Note: the PDK is modified. The flow below ran on IHP SG13G2 with a modified .lib file, in which the cells' delays, pin capacitances and power were randomly rescaled. The results are therefore not those of the original IHP SG13G2. The other PDK files (.lef, .gds, wire RC) are unchanged.

### config.mk
export PLATFORM = ihp-sg13g2
export DESIGN_NAME = ex_integrate_dump
export DESIGN_NICKNAME = d
export VERILOG_FILES = /design/src/rtl/ex_integrate_dump.sv
export SDC_FILE = /design/constraint.sdc
export NUM_CORES = 1
export LEC_CHECK = 0
export BUFFER_PORTS_ARGS = -buffer_cell sg13g2_buf_4
export CORE_MARGIN = 20
export CORE_UTILIZATION = 63
export DETAILED_ROUTE_END_ITERATION = 12
export LIB_FILES = /design/modified/sg13g2_stdcell_typ_1p20V_25C.lib
export PLACE_DENSITY_LB_ADDON = 0.1
export SLEW_MARGIN = 10
export SYNTH_ARGS = -nofsm -noshare
export SYNTH_HDL_FRONTEND = slang
export SYNTH_SLANG_ARGS = --single-unit
### constraint.sdc
create_clock -name clk -period 4.83 [get_ports clk]
set_input_delay 0.966 -clock clk [delete_from_list [all_inputs] [get_ports clk]]
set_output_delay 0.966 -clock clk [all_outputs]
set_load 0.02 [all_outputs]
### src/rtl/ex_integrate_dump.sv
`default_nettype none
// ============================================================================
// ex_integrate_dump : signed integrate-and-dump decimator, rounding + saturation
// Revision: 1.0
// ============================================================================
module ex_integrate_dump #(
    parameter  int DATA_WIDTH = 32,
    parameter  int DEC_MAX    = 16,
    parameter  int OUT_SHIFT  = 4,
    localparam int CNT_W      = $clog2(DEC_MAX + 1),
    localparam int ACC_W      = DATA_WIDTH + $clog2(DEC_MAX)
) (
    input  logic                  clk,
    input  logic                  rst,
    input  logic                  clr,
    input  logic                  ce,
    input  logic [DATA_WIDTH-1:0] data_in,
    input  logic [CNT_W-1:0]      dec_len,
    output logic                  data_valid,
    output logic [DATA_WIDTH-1:0] data_out,
    output logic                  sat_flag
);

    localparam int SUM_W = ACC_W + 1;
    localparam logic signed [SUM_W-1:0] OUT_MAX =
        {{(SUM_W - DATA_WIDTH + 1){1'b0}}, {(DATA_WIDTH - 1){1'b1}}};
    localparam logic signed [SUM_W-1:0] OUT_MIN =
        {{(SUM_W - DATA_WIDTH + 1){1'b1}}, {(DATA_WIDTH - 1){1'b0}}};

    logic signed [ACC_W-1:0]      acc_q, acc_d;
    logic [CNT_W-1:0]             cnt_q, cnt_d;
    logic [CNT_W-1:0]             len_q, len_d;
    logic                         load_q;
    logic [DATA_WIDTH-1:0]        data_out_q, data_out_d;
    logic                         valid_q, valid_d;
    logic                         sat_q, sat_d;

    logic [CNT_W-1:0]             len_clamp;
    logic [CNT_W-1:0]             len_eff;
    logic                         last;
    logic signed [ACC_W-1:0]      sample_ext;
    logic signed [SUM_W-1:0]      sum;
    logic signed [SUM_W-1:0]      scaled;
    logic [DATA_WIDTH-1:0]        result;
    logic                         sat_hit;

    assign len_clamp = (dec_len == '0)                    ? CNT_W'(1) :
                       (dec_len > CNT_W'(DEC_MAX))         ? CNT_W'(DEC_MAX) :
                                                             dec_len;

    // Right after reset release the window length comes straight from dec_len.
    assign len_eff    = load_q ? len_clamp : len_q;
    assign last       = (cnt_q == len_eff - CNT_W'(1));
    assign sample_ext = {{(ACC_W - DATA_WIDTH){data_in[DATA_WIDTH-1]}}, data_in};
    assign sum        = {acc_q[ACC_W-1], acc_q} + {sample_ext[ACC_W-1], sample_ext};

    generate
        if (OUT_SHIFT > 0) begin : g_round
            localparam logic signed [SUM_W-1:0] RND = SUM_W'(1) << (OUT_SHIFT - 1);
            logic signed [SUM_W-1:0] biased;
            assign biased = sum + RND;
            assign scaled = biased >>> OUT_SHIFT;
        end else begin : g_no_round
            assign scaled = sum;
        end
    endgenerate

    always_comb begin
        sat_hit = 1'b0;
        result  = scaled[DATA_WIDTH-1:0];
        if (scaled > OUT_MAX) begin
            sat_hit = 1'b1;
            result  = OUT_MAX[DATA_WIDTH-1:0];
        end else if (scaled < OUT_MIN) begin
            sat_hit = 1'b1;
            result  = OUT_MIN[DATA_WIDTH-1:0];
        end
    end

    always_comb begin
        acc_d      = acc_q;
        cnt_d      = cnt_q;
        len_d      = len_eff;
        data_out_d = data_out_q;
        valid_d    = 1'b0;
        sat_d      = sat_q;
        if (clr) begin
            acc_d = '0;
            cnt_d = '0;
            len_d = len_clamp;
            sat_d = 1'b0;
        end else if (ce) begin
            if (last) begin
                acc_d      = '0;
                cnt_d      = '0;
                len_d      = len_clamp;
                data_out_d = result;
                valid_d    = 1'b1;
                if (sat_hit) begin
                    sat_d = 1'b1;
                end
            end else begin
                acc_d = acc_q + sample_ext;
                cnt_d = cnt_q + CNT_W'(1);
            end
        end
    end

    always_ff @(posedge clk or negedge rst) begin
        if (!rst) begin
            acc_q      <= '0;
            cnt_q      <= '0;
            len_q      <= CNT_W'(1);
            load_q     <= 1'b1;
            data_out_q <= '0;
            valid_q    <= 1'b0;
            sat_q      <= 1'b0;
        end else begin
            acc_q      <= acc_d;
            cnt_q      <= cnt_d;
            len_q      <= len_d;
            load_q     <= 1'b0;
            data_out_q <= data_out_d;
            valid_q    <= valid_d;
            sat_q      <= sat_d;
        end
    end

    assign data_valid = valid_q;
    assign data_out   = data_out_q;
    assign sat_flag   = sat_q;

endmodule
`default_nettype wire

### ihp-sg13g2_excerpts/config.mk
# Excerpt of ihp-sg13g2/config.mk
# The design's config.mk overrides what is set with ?=.
export DONT_USE_CELLS += \
sg13g2_lgcp_1 \
sg13g2_sighold \
sg13g2_slgcp_1 \
sg13g2_dfrbp_2
export CORE_MARGIN ?= 17.5
export PLACE_DENSITY ?= 0.65
export MIN_ROUTING_LAYER    ?= Metal2
export MAX_ROUTING_LAYER    ?= Metal5
### ihp-sg13g2_excerpts/tech.lef
# Excerpt of ihp-sg13g2/lef/sg13g2_tech.lef
LAYER Metal2
  TYPE ROUTING ;
  DIRECTION VERTICAL ;
  PITCH 0.48 ;
  WIDTH 0.20 ;
END Metal2
LAYER Metal3
  TYPE ROUTING ;
  DIRECTION HORIZONTAL ;
  PITCH 0.42 ;
  WIDTH 0.20 ;
END Metal3
LAYER Metal4
  TYPE ROUTING ;
  DIRECTION VERTICAL ;
  PITCH 0.48 ;
  WIDTH 0.20 ;
END Metal4
LAYER Metal5
  TYPE ROUTING ;
  DIRECTION HORIZONTAL ;
  PITCH 0.42 ;
  WIDTH 0.20 ;
END Metal5
# Excerpt of ihp-sg13g2/lef/sg13g2_stdcell.lef
SITE CoreSite
  CLASS CORE ;
  SIZE 0.48 BY 3.78 ;
END CoreSite
### ihp-sg13g2_excerpts/setRC.tcl
# Excerpt of ihp-sg13g2/setRC.tcl
# kohm/um and pF/um, for estimates until the routed wires are extracted.
set_layer_rc -layer Metal2 -resistance 2.53519E-03 -capacitance 1.69121E-04
set_layer_rc -layer Metal3 -resistance 1.54329E-03 -capacitance 1.82832E-04
set_layer_rc -layer Metal4 -resistance 6.31424E-04 -capacitance 1.66454E-04
set_layer_rc -layer Metal5 -resistance 6.84051E-04 -capacitance 8.57431E-05
set_wire_rc -signal -resistance 2.07259E-03 -capacitance 1.73072E-04
set_wire_rc -clock -resistance 2.48603E-03 -capacitance 1.44812E-04
### ihp-sg13g2_excerpts/modified/cells.lib
/* modified .lib: these are not the original PDK's values */
/* Excerpt of the modified library that the flow read. It holds, for a selection of cell families,
   the type with the most total area after synthesis of run 1. It also covers part of the worst
   setup path after layout of run 1. Delay tables are given for some arcs of that path, cut to the
   rows and columns near its slews and loads. Where several tables fit an arc's edges, the slowest
   sets its delay; tables that set no delay on this path are left out. Further tables are examples,
   with their first few index points only. Other cells, attributes and tables are omitted. */
/* /design/modified/sg13g2_stdcell_typ_1p20V_25C.lib (modified) */
library (sg13g2_stdcell_typ_1p20V_25C) {
  delay_model : table_lookup;
  capacitive_load_unit (1,pf);
  leakage_power_unit : "1pW";
  time_unit : "1ns";
  voltage_unit : "1V";
  nom_voltage : 1.2;
  power_lut_template (POWER_7x7ds1) {
    variable_1 : input_transition_time;
    variable_2 : total_output_net_capacitance;
  }
  lu_table_template (TIMING_DELAY_7x7ds1) {
    variable_1 : input_net_transition;
    variable_2 : total_output_net_capacitance;
  }
  power_lut_template (passive_POWER_7x1ds1) {
    variable_1 : input_transition_time;
  }
  cell (sg13g2_a21oi_1) {
    area : 9.072;
    cell_leakage_power : 59.528;
    pin (Y) {
      direction : "output";
      function : "!((A1*A2)+B1)";
    }
    pin (A1) {
      direction : "input";
      capacitance : 0.00325503;
      rise_capacitance : 0.00322479;
      fall_capacitance : 0.00328527;
    }
    pin (A2) {
      direction : "input";
      capacitance : 0.00329345;
      rise_capacitance : 0.00334349;
      fall_capacitance : 0.00324341;
    }
    pin (B1) {
      direction : "input";
      capacitance : 0.00310855;
      rise_capacitance : 0.0031847;
      fall_capacitance : 0.00303241;
    }
  }
  cell (sg13g2_a221oi_1) {
    area : 14.5152;
    pin (Y) {
      direction : "output";
      function : "!((A1*A2)+(B1*B2)+C1)";
      timing () {
        related_pin : "B2";
        timing_sense : negative_unate;
        timing_type : combinational;
        when : "(A1 * !A2 * B1 * !C1)";
        cell_rise (TIMING_DELAY_7x7ds1) {
          index_1 ("0.0966, 0.174");
          index_2 ("0.001, 0.0234, 0.039");
          values ( \
            "0.189411, 0.46925, 0.660495", \
            "0.21891, 0.506434, 0.697911" \
          );
        }
      }
    }
    pin (A1) {
      direction : "input";
      capacitance : 0.00320387;
      rise_capacitance : 0.00317655;
      fall_capacitance : 0.0032312;
    }
    pin (A2) {
      direction : "input";
      capacitance : 0.00324267;
      rise_capacitance : 0.00329482;
      fall_capacitance : 0.00319053;
    }
    pin (B1) {
      direction : "input";
      capacitance : 0.00315849;
      rise_capacitance : 0.00314951;
      fall_capacitance : 0.00316748;
    }
    pin (B2) {
      direction : "input";
      capacitance : 0.00326224;
      rise_capacitance : 0.00333207;
      fall_capacitance : 0.00319242;
    }
    pin (C1) {
      direction : "input";
      capacitance : 0.00308437;
      rise_capacitance : 0.00316804;
      fall_capacitance : 0.0030007;
    }
  }
  cell (sg13g2_and2_1) {
    area : 9.072;
    cell_leakage_power : 85.3182;
    pin (X) {
      direction : "output";
      function : "(A*B)";
    }
    pin (A) {
      direction : "input";
      capacitance : 0.00287309;
      rise_capacitance : 0.00287514;
      fall_capacitance : 0.00287104;
    }
    pin (B) {
      direction : "input";
      capacitance : 0.00286582;
      rise_capacitance : 0.00292613;
      fall_capacitance : 0.0028055;
    }
  }
  cell (sg13g2_and3_1) {
    area : 12.7008;
    pin (X) {
      direction : "output";
      function : "(A*B*C)";
      timing () {
        related_pin : "B";
        timing_sense : positive_unate;
        timing_type : combinational;
        cell_fall (TIMING_DELAY_7x7ds1) {
          index_1 ("0.0966, 0.174");
          index_2 ("0.001, 0.0234, 0.039");
          values ( \
            "0.110698, 0.174083, 0.212191", \
            "0.136904, 0.202132, 0.240301" \
          );
        }
      }
    }
    pin (A) {
      direction : "input";
      capacitance : 0.00286536;
      rise_capacitance : 0.00285732;
      fall_capacitance : 0.0028734;
    }
    pin (B) {
      direction : "input";
      capacitance : 0.00284128;
      rise_capacitance : 0.00288888;
      fall_capacitance : 0.00279369;
    }
    pin (C) {
      direction : "input";
      capacitance : 0.0028504;
      rise_capacitance : 0.00291157;
      fall_capacitance : 0.00278924;
    }
  }
  cell (sg13g2_buf_4) {
    area : 14.5152;
    pin (X) {
      direction : "output";
      function : "A";
      timing () {
        related_pin : "A";
        timing_sense : positive_unate;
        timing_type : combinational;
        cell_rise (TIMING_DELAY_7x7ds1) {
          index_1 ("0.0186, 0.0966, 0.174");
          index_2 ("0.001, 0.0936, 0.156");
          values ( \
            "0.0942474, 0.194808, 0.253357", \
            "0.149707, 0.251841, 0.310086", \
            "0.188952, 0.294374, 0.352394" \
          );
        }
      }
    }
    pin (A) {
      direction : "input";
      capacitance : 0.00481279;
      rise_capacitance : 0.00501696;
      fall_capacitance : 0.00460864;
    }
  }
  cell (sg13g2_buf_8) {
    area : 23.5872;
    cell_leakage_power : 360.199;
    pin (X) {
      direction : "output";
      function : "A";
    }
    pin (A) {
      direction : "input";
      capacitance : 0.0111355;
      rise_capacitance : 0.0113215;
      fall_capacitance : 0.0109495;
    }
  }
  cell (sg13g2_dfrbpq_1) {
    area : 48.9888;
    cell_leakage_power : 234.837;
    pin (Q) {
      direction : "output";
      function : "IQ";
      timing () {
        related_pin : "CLK";
        timing_sense : non_unate;
        timing_type : rising_edge;
        cell_rise (TIMING_DELAY_7x7ds1) {
          index_1 ("0.0186, 0.0966, 0.174");
          index_2 ("0.001, 0.0234, 0.039");
          values ( \
            "0.15006, 0.212694, 0.254277", \
            "0.186128, 0.249314, 0.291009", \
            "0.21077, 0.27384, 0.315524" \
          );
        }
      }
    }
    pin (CLK) {
      direction : "input";
      capacitance : 0.00393295;
      rise_capacitance : 0.00421648;
      fall_capacitance : 0.00360216;
      internal_power () {
        rise_power (passive_POWER_7x1ds1) {
          index_1 ("0.0186, 0.0966");
          values ( \
            "0.0058548, 0.00565007" \
          );
        }
      }
    }
    pin (D) {
      direction : "input";
      capacitance : 0.00201586;
      rise_capacitance : 0.00200153;
      fall_capacitance : 0.0020302;
    }
    pin (RESET_B) {
      direction : "input";
      capacitance : 0.00722306;
      rise_capacitance : 0.00723716;
      fall_capacitance : 0.0072113;
    }
    ff (IQ,IQN) {
      clear : "RESET_B'";
      clocked_on : "CLK";
      next_state : "D";
    }
  }
  cell (sg13g2_inv_1) {
    area : 5.4432;
    cell_leakage_power : 27.7214;
    pin (Y) {
      direction : "output";
      function : "!(A)";
      timing () {
        related_pin : "A";
        timing_sense : negative_unate;
        timing_type : combinational;
        cell_rise (TIMING_DELAY_7x7ds1) {
          index_1 ("0.0186, 0.0966");
          index_2 ("0.001, 0.0234, 0.039");
          values ( \
            "0.0287906, 0.118856, 0.179392", \
            "0.0557668, 0.178331, 0.241279" \
          );
        }
      }
    }
    pin (A) {
      direction : "input";
      capacitance : 0.00372769;
      rise_capacitance : 0.00379496;
      fall_capacitance : 0.00366042;
    }
  }
  cell (sg13g2_mux2_1) {
    area : 18.144;
    cell_leakage_power : 103.462;
    pin (X) {
      direction : "output";
      function : "(!S*A0)+(S*A1)";
      timing () {
        related_pin : "A0";
        timing_sense : positive_unate;
        timing_type : combinational;
        cell_rise (TIMING_DELAY_7x7ds1) {
          index_1 ("0.0186, 0.0966, 0.174");
          index_2 ("0.001, 0.0234, 0.039");
          values ( \
            "0.0940926, 0.1782, 0.231068", \
            "0.136389, 0.220893, 0.273875", \
            "0.165171, 0.250739, 0.303891" \
          );
        }
      }
    }
    pin (A0) {
      direction : "input";
      capacitance : 0.00272494;
      rise_capacitance : 0.00276655;
      fall_capacitance : 0.00268332;
    }
    pin (A1) {
      direction : "input";
      capacitance : 0.00282692;
      rise_capacitance : 0.00286836;
      fall_capacitance : 0.00278547;
    }
    pin (S) {
      direction : "input";
      capacitance : 0.0049493;
      rise_capacitance : 0.00499466;
      fall_capacitance : 0.00490395;
    }
  }
  cell (sg13g2_nand2_1) {
    area : 7.2576;
    cell_leakage_power : 36.5605;
    pin (Y) {
      direction : "output";
      function : "!(A*B)";
    }
    pin (A) {
      direction : "input";
      capacitance : 0.00323224;
      rise_capacitance : 0.00327896;
      fall_capacitance : 0.00318553;
    }
    pin (B) {
      direction : "input";
      capacitance : 0.00333549;
      rise_capacitance : 0.00346755;
      fall_capacitance : 0.00320342;
    }
  }
  cell (sg13g2_nand3_1) {
    area : 9.072;
    pin (Y) {
      direction : "output";
      function : "!(A*B*C)";
      timing () {
        related_pin : "B";
        timing_sense : negative_unate;
        timing_type : combinational;
        cell_fall (TIMING_DELAY_7x7ds1) {
          index_1 ("0.0186, 0.0966");
          index_2 ("0.001, 0.0234");
          values ( \
            "0.0826379, 0.292397", \
            "0.122916, 0.345751" \
          );
        }
      }
    }
    pin (A) {
      direction : "input";
      capacitance : 0.00322534;
      rise_capacitance : 0.00326563;
      fall_capacitance : 0.00318506;
    }
    pin (B) {
      direction : "input";
      capacitance : 0.00337063;
      rise_capacitance : 0.0034887;
      fall_capacitance : 0.00325256;
    }
    pin (C) {
      direction : "input";
      capacitance : 0.00333667;
      rise_capacitance : 0.00347228;
      fall_capacitance : 0.00320106;
    }
  }
  cell (sg13g2_nor2_1) {
    area : 7.2576;
    cell_leakage_power : 29.0232;
    pin (Y) {
      direction : "output";
      function : "!(A+B)";
      timing () {
        related_pin : "A";
        timing_sense : negative_unate;
        timing_type : combinational;
        cell_rise (TIMING_DELAY_7x7ds1) {
          index_1 ("0.0186, 0.0966, 0.174");
          index_2 ("0.001, 0.0234");
          values ( \
            "0.0553712, 0.22825", \
            "0.086606, 0.269333", \
            "0.103578, 0.305179" \
          );
        }
      }
    }
    pin (A) {
      direction : "input";
      capacitance : 0.00431777;
      rise_capacitance : 0.0042773;
      fall_capacitance : 0.00435824;
    }
    pin (B) {
      direction : "input";
      capacitance : 0.00414507;
      rise_capacitance : 0.00424973;
      fall_capacitance : 0.00404038;
    }
  }
  cell (sg13g2_o21ai_1) {
    area : 9.072;
    cell_leakage_power : 50.656;
    pin (Y) {
      direction : "output";
      function : "!((A1+A2)*B1)";
      timing () {
        related_pin : "A1";
        timing_sense : negative_unate;
        timing_type : combinational;
        cell_fall (TIMING_DELAY_7x7ds1) {
          index_1 ("0.3294, 0.6408");
          index_2 ("0.001, 0.0234, 0.039");
          values ( \
            "0.144911, 0.330914, 0.428936", \
            "0.17887, 0.426995, 0.54583" \
          );
        }
      }
      internal_power () {
        related_pin : "B1";
        rise_power (POWER_7x7ds1) {
          index_1 ("0.0186, 0.0966, 0.174");
          index_2 ("0.001, 0.0234");
          values ( \
            "0.00103568, 0.00134975", \
            "0.000941892, 0.00120541", \
            "0.00103257, 0.00111695" \
          );
        }
      }
    }
    pin (A1) {
      direction : "input";
      capacitance : 0.00428187;
      rise_capacitance : 0.00439951;
      fall_capacitance : 0.00416423;
    }
    pin (A2) {
      direction : "input";
      capacitance : 0.00424256;
      rise_capacitance : 0.00447998;
      fall_capacitance : 0.00400515;
    }
    pin (B1) {
      direction : "input";
      capacitance : 0.00407623;
      rise_capacitance : 0.00419052;
      fall_capacitance : 0.00396194;
    }
  }
  cell (sg13g2_or3_1) {
    area : 12.7008;
    cell_leakage_power : 53.6461;
    pin (X) {
      direction : "output";
      function : "(A+B+C)";
      timing () {
        related_pin : "A";
        timing_sense : positive_unate;
        timing_type : combinational;
        cell_rise (TIMING_DELAY_7x7ds1) {
          index_1 ("0.0186, 0.0966, 0.174");
          index_2 ("0.001, 0.0234");
          values ( \
            "0.0664931, 0.136163", \
            "0.108605, 0.178681", \
            "0.137236, 0.208437" \
          );
        }
      }
    }
    pin (A) {
      direction : "input";
      capacitance : 0.00378758;
      rise_capacitance : 0.00380302;
      fall_capacitance : 0.00377214;
    }
    pin (B) {
      direction : "input";
      capacitance : 0.00369034;
      rise_capacitance : 0.00374399;
      fall_capacitance : 0.00363668;
    }
    pin (C) {
      direction : "input";
      capacitance : 0.0035085;
      rise_capacitance : 0.00364911;
      fall_capacitance : 0.0033679;
    }
  }
  cell (sg13g2_tiehi) {
    area : 7.2576;
    cell_leakage_power : 39.4849;
    pin (L_HI) {
      direction : "output";
      function : "1";
    }
  }
  cell (sg13g2_xnor2_1) {
    area : 14.5152;
    cell_leakage_power : 74.0115;
    pin (Y) {
      direction : "output";
      function : "!(A^B)";
      timing () {
        related_pin : "A";
        timing_sense : non_unate;
        timing_type : combinational;
        cell_rise (TIMING_DELAY_7x7ds1) {
          index_1 ("0.0186, 0.0966");
          index_2 ("0.001, 0.0234");
          values ( \
            "0.0685391, 0.234883", \
            "0.103242, 0.275415" \
          );
        }
      }
      internal_power () {
        related_pin : "B";
        rise_power (POWER_7x7ds1) {
          index_1 ("0.0186, 0.0966, 0.174");
          index_2 ("0.001, 0.0234");
          values ( \
            "0.00453416, 0.00451531", \
            "0.00434196, 0.00443182", \
            "0.00434514, 0.00443976" \
          );
        }
      }
    }
    pin (A) {
      direction : "input";
      capacitance : 0.00787051;
      rise_capacitance : 0.00791697;
      fall_capacitance : 0.00782404;
    }
    pin (B) {
      direction : "input";
      capacitance : 0.00712363;
      rise_capacitance : 0.00715345;
      fall_capacitance : 0.00709381;
    }
  }
}
Results with the modified .lib:
# Word-level counts from Yosys, hierarchy flattened
# Index checks and enable logic that the tools add are counted.
classes:
  addsub: 5
  order_cmp: 3
  eq_ne: 1
  muxes: 23
  bitwise_logic: 1
  n_reduce_logical: 6
op_table:
  columns: ["op", "count"]
  rows:
  - ["36-bit two-way mux", 3]
  - ["32-bit two-way mux", 2]
  - ["5-bit two-way mux", 9]
  - ["36-bit by 32-bit adder with 37-bit output", 1]
  - ["37-bit by 5-bit adder with 37-bit output, second input constant", 1]
  - ["36-bit by 32-bit adder with 36-bit output", 1]
  - ["33-bit by 32-bit greater-than comparator with 1-bit output, second input constant", 1]
  - ["33-bit by 32-bit < comparator with 1-bit output, second input constant", 1]
  - ["1-bit two-way mux", 9]
  - ["3-bit AND reduction", 2]
  - ["2-bit nonzero test", 3]
  - ["5-bit by 1-bit adder with 5-bit output, second input constant", 1]
  - ["5-bit == test", 1]
  - ["5-bit greater-than comparator, second input constant", 1]
  - ["5-bit zero test", 1]
  - ["5-bit by 1-bit subtractor with 5-bit output, second input constant", 1]
  - ["1-bit NOT", 1]
totals:
  regBits: 81
  in_bits: 41
  output_inout_bits: 34
  elab_cells: 46

# Depth between registers and ports, before layout
# Gate-level depths: netlist of run 1.
depth:
  depth_word: 9
  ltp_mapped: 17
  ltp_nobuf: 13

# Worst setup path after synthesis of run 1
# No wires, ideal clock.
synth_path:
  path_type: "input-to-reg"
  from: "in data_in[11]"
  to: "reg data_out_q[17] (netlist: data_out[17])"
  setup_time_ns: 0.117
  arrival_ns: 3.812
  required_time_ns: 4.713
  path_slack_ns: 0.901
  cell_stages: 15
  path_buffers: 3
  path_cell_list: "buf_8 > xor2_1 > mux2_1 > mux2_1 > or3_1 > a221oi_1 > a221oi_1 > buf_4 > a221oi_1 > a221oi_1 > a21oi_2 > a21oi_2 > buf_8 > a221oi_1 > a21o_1"
synth_via:
  elab_chain_cells: 5
  elab_cells_between_ends: 6
  cone_classes: "2 x add/sub; 2 x order compare; 2 x mux"
synth_rtl:
  columns: ["element", "line_no", "text"]
  rows:
  - ["from (decl)", "17", "input logic [DATA_WIDTH-1:0] data_in,"]
  - ["36-bit by 32-bit adder with 37-bit output *", "55", "assign sum = {acc_q[ACC_W-1], acc_q} + {sample_ext[ACC_W-1], sample_ext};"]
  - ["37-bit by 5-bit adder with 37-bit output *", "61", "assign biased = sum + RND;"]
  - ["33-bit by 32-bit < comparator with 1-bit output", "74", "end else if (scaled < OUT_MIN) begin"]
  - ["32-bit two-way mux", "74", null]
  - ["32-bit two-way mux *", "71", "if (scaled > OUT_MAX) begin"]
  - ["to (signal assigned)", "123", "data_out_q <= data_out_d;"]
  - ["to (decl)", "34", "logic [DATA_WIDTH-1:0] data_out_q, data_out_d;"]
# Every way passes the cells marked *; elsewhere a longest branch is shown, timed or not.
# A chain may end at the register's enable or synchronous reset.

# Worst setup path in the final report of run 1
layout_path:
  from: "in data_in[0]"
  to: "reg data_out_q[8] (netlist: data_out[8])"
# The elaborated chain is that of the path after synthesis.

# Cells and area after synthesis of run 1, for the excerpt's cell types
synth_cell_usage:
  columns: ["lib_cell", "count", "total_area_um2"]
  rows:
  - ["dfrbpq_1", 81, 3968.1]
  - ["o21ai_1", 159, 1442.4]
  - ["xnor2_1", 99, 1437.0]
  - ["a21oi_1", 98, 889.1]
  - ["nand2_1", 119, 863.7]
  - ["nor2_1", 82, 595.1]
  - ["a221oi_1", 36, 522.5]
  - ["and2_1", 57, 517.1]
  - ["mux2_1", 27, 489.9]
  - ["buf_8", 20, 471.7]
  - ["inv_1", 57, 310.3]
  - ["nand3_1", 33, 299.4]
  - ["or3_1", 20, 254.0]
  - ["and3_1", 15, 190.5]
  - ["buf_4", 13, 188.7]
  - ["tiehi", 1, 7.3]
  - ["other types (23)", 331, 3554.9]
  - ["all cells", 1248, 16001.7]

# Slew, load and delay along the final worst setup path of run 1
# Extracted parasitics: loads include the wires, and delays are computed at the effective capacitance, not at the whole load.
layout_launch:
  path_type: "input-to-reg"
  input_arrival_ns: 0.9660
layout_path_arcs:
  columns: ["lib_cell", "pins", "edges", "wire_delay_in_ns", "in_slew_ns", "load_cap_pF", "arc_delay_ns"]
  rows:
  - ["buf_4", "A->X", "rise->rise", 0.0002, 0.0004, 0.0252, 0.1074]
  - ["nand3_1", "B->Y", "rise->fall", 0.0002, 0.0532, 0.0036, 0.1257]
  - ["a221oi_1", "B2->Y", "fall->rise", 0.0000, 0.1108, 0.0288, 0.5426]
  - ["o21ai_1", "A1->Y", "rise->fall", 0.0005, 0.5717, 0.0079, 0.2435]
  - ["and3_1", "B->X", "fall->fall", 0.0001, 0.1666, 0.0082, 0.1551]
  - ["a221oi_1", "A2->Y", "fall->rise", 0.0001, 0.0429, 0.0170, 0.3767]
  - ["a221oi_1", "B1->Y", "rise->fall", 0.0005, 0.3812, 0.0103, 0.2766]
  - ["a221oi_1", "A2->Y", "fall->rise", 0.0001, 0.2169, 0.0189, 0.4772]
  - ["a221oi_1", "B2->Y", "rise->fall", 0.0004, 0.4124, 0.0180, 0.3539]
  - ["a21oi_2", "A2->Y", "fall->rise", 0.0003, 0.2568, 0.0116, 0.2002]
  - ["a21oi_2", "B1->Y", "rise->fall", 0.0001, 0.1312, 0.0221, 0.1197]
  - ["buf_2", "A->X", "fall->fall", 0.0002, 0.1339, 0.0346, 0.2065]
  - ["buf_1", "A->X", "fall->fall", 0.0005, 0.0892, 0.0341, 0.2163]
  - ["o21ai_1", "B1->Y", "fall->rise", 0.0005, 0.1479, 0.0058, 0.1072]
  - ["a21o_1", "A1->X", "rise->rise", 0.0000, 0.1534, 0.0045, 0.2035]
layout_path_end:
  arrival_ns: 4.6820
  required_time_ns: 5.1937
  path_slack_ns: 0.5118

Results with the modified .lib:
==> results.py, run 1 <==
metrics = {
    "floorplan": {
        "start_util_pct": 64.99,
        "chipHeight_um": 199.4,
        "die_w_um": 199.4,
        "rows": 41,
        "coreArea_um2": 24620,
        "die-area_um2": 39750,
        "ios": 75,
        "tapCellCount": 0,
    },
    "synth": {
        "yosysSeqAreaShare_pct": 24.80,
        "synth.cell_area_um2": 16000,
        "synth_cell_type_count": 39,
        "syn-num-nets": 1289,
        "syn_avg_cell_area_um2": 12.82,
        "synthFlopType": "dfrbpq_1",
        "ys_ff_latch": 81,
        "yosys_warnings": 1,
        "syn-instance-count": 1248,
    },
    "cts": {
        "tritoncts": "done",
        "numCtsBuffers": 17,
        "clkLatencyLatePin_ps": 490,
        "cts_root_buf": "buf_8",
        "cts.sink_count": 81,
        "cts_setup_buffers": 0,
        "post_cts_resize_count": 0,
        "clockBufferDepth": 2,
        "cts_hold_buf": 0,
        "cts.clk_slew.worst_paths_ps": 50,
        "htreeDepth": 4,
    },
    "cells_and_area": {
        "layout-drive-gt1-share_pct": 8.406,
        "fin_nets": 1396,
        "fillers": 1303,
        "final_area_um2": 17560,
        "area_growth_syn_to_layout_pct": 9.751,
        "diodes": 0,
    },
    "routing": {
        "vias": 8963,
        "first_pass_iters": 5,
        "drt_iter0_markers": 574,
        "wl_um": 34000,
        "metal2_length_um": 16920,
        "dr_wl_metal4_um": 1657,
        "wl_metal3_um": 15380,
        "detail-route-antenna-nets": 0,
        "wire_per_inst_um": 24.85,
        "vias_per_cell": 6.552,
        "drc_errors": 0,
    },
    "global_route": {
        "grt-ovfl-total": 0,
        "grt_max_degree": 17,
        "track_usage_pct": 11.64,
        "antenna_found_initial": 0,
        "grt_pass1_vias": 9009,
        "grt_pass1_wl_um": 55290,
    },
    "setup_path": {
        "required_ps": 5190,
        "r2r_start": "acc_q[13]",
        "critPathArrivalTime_ps": 4680,
        "r2r_slack_ps": 760,
        "startpoint_type": "input port",
        "worstReg2RegEnd": "data_out[8]",
        "endpoint_kind": "flip-flop",
        "crit_type": "input port to flip-flop",
        "worstPathMaxFanout": 7,
        "r2r_cells": 16,
    },
    "hold_path": {
        "hold_path_end": "data_out[31]",
        "hold-path-cell-count": 2,
        "min-delay-start": "data_out[31]",
        "worstHoldPathType": "flip-flop to flip-flop",
    },
    "run": {
        "maxCapViolations": 0,
    },
    "timing": {
        "tightestPinTransition_ps": 643.1,
        "tns_ps": 0,
        "drv_fanout": 1,
        "hold_viol": 0,
        "fmax_mhz": 231.6,
        "slew_viol_final": 0,
        "rsz0062_at_grt": "no",
        "fin_crit_sh_pct": 89.40,
        "finalSetupViolations": 0,
        "skew_ps": 28.28,
        "maxSlewHeadroom_pct": 74.35,
        "fin_crit_ps": 4318,
    },
    "placed_design": {
        "routabilityCongestion": 0.5063,
        "io_buffers": 74,
        "dpl-instance-area_um2": 16730,
        "hpwl_um": 27370,
    },
    "power_and_ir_drop": {
        "powerDensity_nw_per_um2": 133.8,
        "pwr-share-clk_pct": 24.9,
        "pwr-share-seq_pct": 29.7,
        "leakagePower_nw": 309.2,
        "net-switching-power_w": 0.001141,
        "swShare_pct": 48.58,
        "internal_power_w": 0.001208,
        "vdd_ir_drop_max_mv": 4.746,
        "power.total_w": 0.002350,
        "p_comb_share_pct": 45.4,
    },
    "run_status": {
        "violations": "max-fanout violations",
        "status": "complete, but fails checks",
    },
}
cell families after synthesis:
family	count (synthesis)	synth area share (%)
AND/OR/NAND/NOR	457	25.58
AO/OA/AOI/OAI	386	24.87
buffers and inverters	168	9.853
XOR/XNOR	126	11.43
flip-flops	81	24.80
multiplexers	29	3.424
other	1	0.04536
metrics by stage:
stage / cells / utilization, % / setup slack (ps) / hold WS, ps
after global placement: 1336 / 67.95 / 182.2 / 313.4
after global routing: 1368 / 71.33 / 156.8 / 361.0
after detailed placement: 1336 / 67.95 / 26.02 / 328.0
final: 1368 / 71.33 / 511.7 / 341.2
after floorplan: 1248 / - / 901.0 / 316.3
after CTS: 1368 / 71.33 / 510.3 / 340.8
state kept, by name, indices dropped and copies added, names as in the netlist:
| register | flops |
|---|---|
| data_valid | 1 |
| data_out | 32 |
| sat_flag | 1 |
| acc_q | 36 |
| cnt_q | 5 |
| load_q | 1 |
| len_q | 5 |
synthesized netlist by cell type, types with 2 or more instances:
library cell  number  share of area, %
nand4_1            9              0.61
buf_2             22               1.2
or2_1             21               1.2
xnor2_1           99               9.0
nor2_2             3              0.20
and4_1             5              0.45
nor4_1            11              0.75
nor4_2             4              0.54
mux2_1            27               3.1
nand2b_1          25               1.4
a22oi_1           34               2.3
or4_1              4              0.36
a21oi_1           98               5.6
nand3b_1           7              0.56
inv_2              2             0.091
nor2b_1           16              0.91
nand2_2            3              0.20
inv_1             57               1.9
buf_4             13               1.2
and3_1            15               1.2
a221oi_1          36               3.3
buf_8             20               2.9
and2_1            57               3.2
nand2_1          119               5.4
o21ai_1          159               9.0
a21oi_2            4              0.36
buf_1             54               2.4
nand3_1           33               1.9
nor2_1            82               3.7
or3_1             20               1.6
nor3_1            21               1.2
xor2_1            27               2.4
a21o_1            55               4.4
dfrbpq_1          81                25
worst max path at each step:
stage / end / startpoint
2_1_floorplan: data_out[17] / data_in[11]
3_3_place_gp: data_out[8] / data_in[0]
3_5_place_dp: data_out[8] / data_in[0]
4_1_cts: data_out[8] / data_in[0]
5_1_grt: data_out[8] / data_in[0]
6_report: data_out[8] / data_in[0]
layout make-up:
| cell class | count | area (um2) | share of cell area (%) |
|---|---|---|---|
| multi-input combinational | 998 | 10450 | 59.50 |
| sequential | 81 | 3968 | 22.59 |
| timing repair buffer | 197 | 1981 | 11.28 |
| clock buffer | 17 | 749.3 | 4.267 |
| inverter | 59 | 324.8 | 1.849 |
| clock inverter | 15 | 81.65 | 0.4649 |
| tie | 1 | 7.258 | 0.04132 |
critical path, stage by stage:
cell      delay, ps
buf_4           110
nand3_1         130
a221oi_1        540
o21ai_1         240
and3_1          160
a221oi_1        380
a221oi_1        280
a221oi_1        480
a221oi_1        350
a21oi_2         200
a21oi_2         120
buf_2           210
buf_1           220
o21ai_1         110
a21o_1          200
power groups by stage:
stage | Sequential [W] | Combinational [W] | Clock [W]
global route | 0.000714 | 0.00118 | 0.000624
finish | 0.000698 | 0.00107 | 0.000586
detailed placement | 0.000704 | 0.00105 | 0
floorplan | 0.000718 | 0.000743 | 0
global placement | 0.000702 | 0.00103 | 0
CTS | 0.000699 | 0.00106 | 0.000592
cell usage in the layout (no fill, tap or decap), drive strengths merged:
cell type	n
or2	21
nand3b	7
a22oi	34
nor3	22
or4	4
xor2	27
xnor2	99
nor2	85
and4	5
mux2	28
nand4	9
nand3	33
o21ai	159
or3	20
dfrbpq	81
inv	74
a221oi	36
nor4	15
nor2b	16
and3	15
buf	214
a21o	55
nand2	122
nand2b	26
a21oi	102
and2	57
mux4	1
tiehi	1
per-layer routing:
layer   vias up  share of wire (%)  track usage [%]
Metal5        -               0.12                0
Metal4        4                4.9           0.3151
Metal3      295                 45            18.67
Metal2     4067                 50            28.71
Metal1     4597                  -                -
Power figures use the tool's default switching activity.
==> run 2, diff against run 1 <==
- CORE_UTILIZATION: 63 -> 65
- REMOVE_ABC_BUFFERS: not set -> 1
- clock period: 4.83 -> 5.05 ns (I/O delays scaled with it)
Results with the modified .lib:
==> run 2 against run 1 <==
Against the previous run:
- largest cell class unchanged
- highest routed layer unchanged
- the flow still finishes with violations (max-fanout violations)
- first-iteration DRC count increased by 14%
- worst setup slack improved by 69 ps
- die area fell by 2.5%
- register-to-register slack gained 140 ps
==> results.py, run 2 (synthesis gave the netlist of run 1 again) <==
metrics = {
    "cells_and_area": {
        "largest_reg_flops": 36,
        "fillers": 1188,
        "area_growth_syn_to_layout_pct": 9.433,
        "final_cell_mix": "o21ai_1 (159), nand2_1 (119), buf_1 (108)",
        "layout-drive-gt1-share_pct": 8.670,
        "final_area_um2": 17510,
        "fin_nets": 1389,
        "diodes": 0,
        "layout_commonest_cell": "o21ai_1",
        "regMostFlops": "acc_q",
        "layoutNonFillerInstCount": 1361,
    },
    "placed_design": {
        "io_buffers": 74,
        "routabilityCongestion": 0.5176,
        "dp.cells": 1329,
        "dpl-instance-area_um2": 16680,
        "hpwl_um": 26410,
        "pre_cts_ws_ps": 113.3,
    },
    "timing": {
        "drv_fanout": 1,
        "skew_ps": 13.16,
        "fin_crit_ps": 4469,
        "slew_viol_final": 0,
        "rsz0062_at_grt": "no",
        "fin_ws_ps": 580.7,
        "maxSlewHeadroom_pct": 72.82,
        "hold_ws_ps": 332.6,
        "fmax_mhz": 223.8,
        "finalSetupViolations": 0,
        "hold_viol": 0,
        "fin_crit_sh_pct": 88.50,
        "tightestPinTransition_ps": 681.5,
    },
    "cts": {
        "post_cts_resize_count": 0,
        "clkLatencyLatePin_ps": 480,
        "cts_setup_buffers": 0,
        "numCtsBuffers": 17,
        "clockBufferDepth": 2,
        "cts_hold_buf": 0,
        "cts.clk_slew.worst_paths_ps": 50,
        "tritoncts": "done",
        "htreeDepth": 4,
        "cts_root_buf": "buf_8",
        "cts.sink_count": 81,
    },
    "routing": {
        "wire_per_inst_um": 24.72,
        "vias_per_cell": 6.633,
        "wl_um": 33640,
        "vias": 9028,
        "drc_errors": 0,
        "detail-route-antenna-nets": 0,
        "drt_iter0_markers": 652,
        "first_pass_iters": 5,
    },
    "power_and_ir_drop": {
        "vdd_ir_drop_max_mv": 4.297,
        "leakagePower_nw": 277.1,
        "powerDensity_nw_per_um2": 128.3,
    },
    "floorplan": {
        "start_util_pct": 67.64,
        "die-area_um2": 38770,
        "rows": 40,
        "chipHeight_um": 196.9,
        "coreArea_um2": 23660,
        "die_w_um": 196.9,
        "ios": 75,
        "tapCellCount": 0,
    },
    "hold_path": {
        "worstHoldPathType": "flip-flop to flip-flop",
        "hold-path-cell-count": 1,
    },
    "global_route": {
        "grt_pass1_wl_um": 53940,
        "track_usage_pct": 11.58,
        "grt_pass1_vias": 8817,
        "grt-ovfl-total": 0,
        "antenna_found_initial": 0,
        "grt_max_degree": 17,
    },
    "setup_path": {
        "r2r_cells": 15,
        "critPathArrivalTime_ps": 4830,
        "worstPathMaxFanout": 7,
        "startpoint_type": "input port",
        "required_ps": 5410,
        "crit_type": "input port to flip-flop",
        "endpoint_kind": "flip-flop",
    },
    "run_status": {
        "status": "complete, but fails checks",
        "violations": "max-fanout violations",
    },
    "run": {
        "maxCapViolations": 0,
    },
}
==> run 2: changes by cell type in the layout (fill, tap and decap cells not counted), sizes merged <==
cell  delta
buf      -7
==> run 2: worst paths after layout <==
check	start	endpoint	slack (ps)
max	data_in[0]	data_out[1]	580
min	acc_q[15]	acc_q[15]	330
max reg2reg	acc_q[9]	data_out[1]	900
min reg2reg	acc_q[15]	acc_q[15]	330
max in group asynchronous	rst	data_out[27]	3060
min in group asynchronous	rst	acc_q[17]	800
==> run 2: area by class of cell <==
cell class / count / area, um2 / share of cell area, %
clock inverter: 15 / 81.65 / 0.4662
clock buffer: 17 / 749.3 / 4.279
sequential: 81 / 3968 / 22.66
tie: 1 / 7.258 / 0.04144
inverter: 59 / 324.8 / 1.855
multi-input combinational: 998 / 10450 / 59.68
timing repair buffer: 190 / 1931 / 11.02
==> run 2: stage by stage <==
step / util, % / TNS, ps / total power [W]
2_1_floorplan: - / -472.3 / 0.001321
3_3_place_gp: 70.51 / 0 / 0.001653
3_5_place_dp: 70.51 / 0 / 0.001672
4_1_cts: 74.02 / 0 / 0.002248
5_1_grt: 74.02 / 0 / 0.002399
6_report: 74.02 / 0 / 0.002247
==> run 2: critical path: stages <==
cell and delay [ps]:
buf_4 110, nand3_1 130, a221oi_1 520, o21ai_1 250
and3_1 160, a221oi_1 430, a221oi_1 320, a221oi_1 480
a221oi_1 340, a21oi_2 190, a21oi_2 160, buf_2 210
buf_1 210, o21ai_1 110, a21o_1 190
==> run 2: metal layers <==
metal | track usage (%) | routed length (um) | vias up
Metal2 | 28.27 | 16590 | 4141
Metal1 | - | - | 4593
Metal5 | 0 | 7 | -
Metal3 | 18.93 | 15510 | 290
Metal4 | 0.1598 | 1532 | 4
==> run 2: where the power goes <==
part,switching (W),internal (W),total (W)
combinational,0.000689,0.000310,0.000998
sequential,0.000113,0.000573,0.000686
clock,0.000290,0.000272,0.000562
total,0.00109,0.00115,0.00225
==> run 3, diff against run 2 <==
- ABC_AREA: not set -> 1
Results with the modified .lib:
==> run 3 against run 2 <==
Against the previous run:
- register-to-register slack got worse by 1400 ps
- non-clock buffer count rose by 152
- combinational power rose by 9%
- the flow finishes with violations (max-fanout violations, negative setup slack)
- first-iteration DRC count rose by 15%
- sequential share of layout area rose by 4.4 points
==> results.py, run 3 <==
metrics = {
    "floorplan": {
        "die-area_um2": 28950,
        "coreArea_um2": 16170,
        "chipHeight_um": 170.1,
        "tapCellCount": 0,
        "ios": 75,
        "die_w_um": 170.1,
        "start_util_pct": 68.10,
        "rows": 33,
    },
    "timing": {
        "finalSetupViolations": 38,
        "hold_ws_ps": 353.6,
        "fmax_mhz": 172.9,
        "rsz0062_at_grt": "yes",
        "maxSlewHeadroom_pct": 78.78,
        "fin_crit_ps": 5784,
        "slew_viol_final": 0,
        "fin_crit_sh_pct": 114.5,
        "fin_ws_ps": -733.9,
        "tightestPinTransition_ps": 532.1,
        "hold_viol": 0,
        "skew_ps": 11.46,
        "drv_fanout": 1,
    },
    "placed_design": {
        "io_buffers": 74,
        "routabilityCongestion": 0.5011,
        "hpwl_um": 17820,
        "dpl-instance-area_um2": 12880,
    },
    "routing": {
        "drc_errors": 0,
        "wl_metal3_um": 12300,
        "vias": 8051,
        "wl_um": 33400,
        "vias_per_cell": 6.594,
        "metal2_length_um": 14450,
        "wire_per_inst_um": 27.36,
        "drt_iter0_markers": 753,
        "dr_wl_metal4_um": 6574,
        "first_pass_iters": 5,
        "detail-route-antenna-nets": 0,
    },
    "synth": {
        "synth_top_area_share_pct": 36.05,
        "yosys.area.top_type": "dfrbpq_1",
        "syn_avg_cell_area_um2": 12.74,
        "yosys-top-cells-area": "dfrbpq_1 (36%), inv_1 (8.0%), xnor2_1 (7.9%)",
        "synth_comb_area_leader": "simple AND/OR/NAND/NOR gates",
        "synth.cell_area_um2": 11010,
        "synth_cell_type_count": 31,
        "synth_compound_area_share_pct": 19.83,
        "synth_xor_area_share_pct": 14.11,
        "yosysMostFrequentCell": "inv_1",
        "synthMuxAreaShare_pct": 0.1648,
        "synthFlopType": "dfrbpq_1",
        "yosys_warnings": 1,
        "synth-simple-area-share_pct": 19.96,
        "ys_ff_latch": 81,
        "synth_common_cells": "inv_1 (161), nand2_1 (106), o21ai_1 (91)",
        "yosysSeqAreaShare_pct": 36.05,
        "syn-instance-count": 864,
    },
    "cts": {
        "clockBufferDepth": 2,
        "cts.sink_count": 81,
        "numCtsBuffers": 17,
        "htreeDepth": 4,
        "clkLatencyLatePin_ps": 530,
        "cts.clk_slew.worst_paths_ps": 60,
        "tritoncts": "done",
        "cts_root_buf": "buf_4",
    },
    "cells_and_area": {
        "layout-drive-gt1-share_pct": 15.40,
        "area_growth_syn_to_layout_pct": 33.11,
        "largest_reg_flops": 36,
        "postLayoutCoreUtil_pct": 90.65,
        "final_cell_mix": "buf_1 (252), inv_1 (173), nand2_1 (100)",
        "final_area_um2": 14650,
        "fin_nets": 1249,
        "layout_commonest_cell": "buf_1",
        "diodes": 0,
        "fillers": 377,
        "regMostFlops": "acc_q",
    },
    "setup_path": {
        "critPathArrivalTime_ps": 6170,
        "startpoint_type": "input port",
        "crit_family": "simple AND/OR/NAND/NOR gates",
        "slowest_delay_ps": 260,
        "crit_path_frequent_cell": "buf_1",
        "required_ps": 5440,
        "r2r_slack_ps": -470,
        "crit_type": "input port to flip-flop",
        "endpoint_kind": "flip-flop",
        "crit_path_top_delay_cell": "o21ai_1",
        "r2r_start": "acc_q[4]",
        "critPathBufInv": 14,
        "crit_start": "data_in[3]",
        "worstPathMaxFanout": 4,
    },
    "global_route": {
        "grt-ovfl-total": 0,
        "grt_pass1_vias": 6166,
        "antenna_found_initial": 0,
        "track_usage_pct": 10.71,
        "grt_max_degree": 17,
        "grt_pass1_wl_um": 36860,
    },
    "hold_path": {
        "min-delay-start": "data_out[31]",
        "worstHoldPathType": "flip-flop to flip-flop",
    },
    "run_status": {
        "status": "complete, but fails checks",
        "violations": "max-fanout violations, negative setup slack",
    },
    "power_and_ir_drop": {
        "leakagePower_nw": 127.3,
        "vdd_ir_drop_max_mv": 2.251,
        "powerDensity_nw_per_um2": 148.5,
        "power.total_w": 0.002176,
    },
    "run": {
        "maxCapViolations": 0,
    },
}
run 3: cell count changes in the layout (fill, tap and decap cells not counted), sizes merged, moves of 27 or more:
cell | previous run | this run
xnor2 | 99 | 60
mux2 | 28 | 1
a21o | 55 | 7
inv | 74 | 182
o21ai | 159 | 91
and2 | 57 | 11
buf | 207 | 359
a221oi | 36 | 1
run 3: final cells by class:
| type | instances | area (um2) | share of cell area [%] |
|---|---|---|---|
| Multi-Input combinational cell | 598 | 6031 | 41.15 |
| Sequential cell | 81 | 3968 | 27.08 |
| Timing Repair Buffer | 342 | 3242 | 22.12 |
| Inverter | 167 | 932.6 | 6.364 |
| Clock buffer | 17 | 391.9 | 2.674 |
| Clock inverter | 15 | 81.65 | 0.5571 |
| Tie cell | 1 | 7.258 | 0.04952 |
run 3: final timing paths:
check | endpoint | cells past startpoint
min in group asynchronous | acc_q[20] | 1
worst min register to register | data_out[31] | 1
worst max-delay path | data_out[24] | 34
worst min-delay path | data_out[31] | 1
worst max register to register | data_out[24] | 32
max in group asynchronous | data_out[1] | 4
run 3: where the power goes:
| group | switching [W] | internal, W | total, W |
|---|---|---|---|
| Combinational | 0.000777 | 0.000317 | 0.00109 |
| Sequential | 0.000115 | 0.000578 | 0.000694 |
| Clock | 0.000247 | 0.000141 | 0.000389 |
| Total | 0.00114 | 0.00104 | 0.00218 |
run 3: timing repair:
action                                 4_1_cts  5_1_grt
setup endpoints to repair                    2       38
endpoints found under the hold margin        0        0
gates resized for setup                      1       40
hold buffers                                 0        0
setup buffers                                0      144
pin swaps                                    2       51
run 3: kinds of logic (layout without fill, tap and decap cells):
kind of cell              after synthesis  in the layout
AOI/OAI and AO/OA                     220            220
other                                   1              1
buffers and inverters                 184            541
DFF                                    81             81
muxes                                   1              1
and+or+nand+nor                       270            270
xor gates and xnor gates              107            107
run 3: through the flow:
step	cells	TNS (ps)	setup WS (ps)
floorplan	847	-17790	-606.7
global placement	1047	-9161	-319.3
detailed placement	1047	-16610	-531.0
global route	1221	-26830	-948.6
finish	1221	-17130	-733.9
CTS	1079	0	2.744
run 3: layer usage:
layer   up-vias  share of wire [%]  GRT usage [%]
Metal5        -               0.25              0
Metal4       38                 20         0.5087
Metal3      903                 37          15.12
Metal2     3612                 43          28.98
Metal1     3498                  -              -
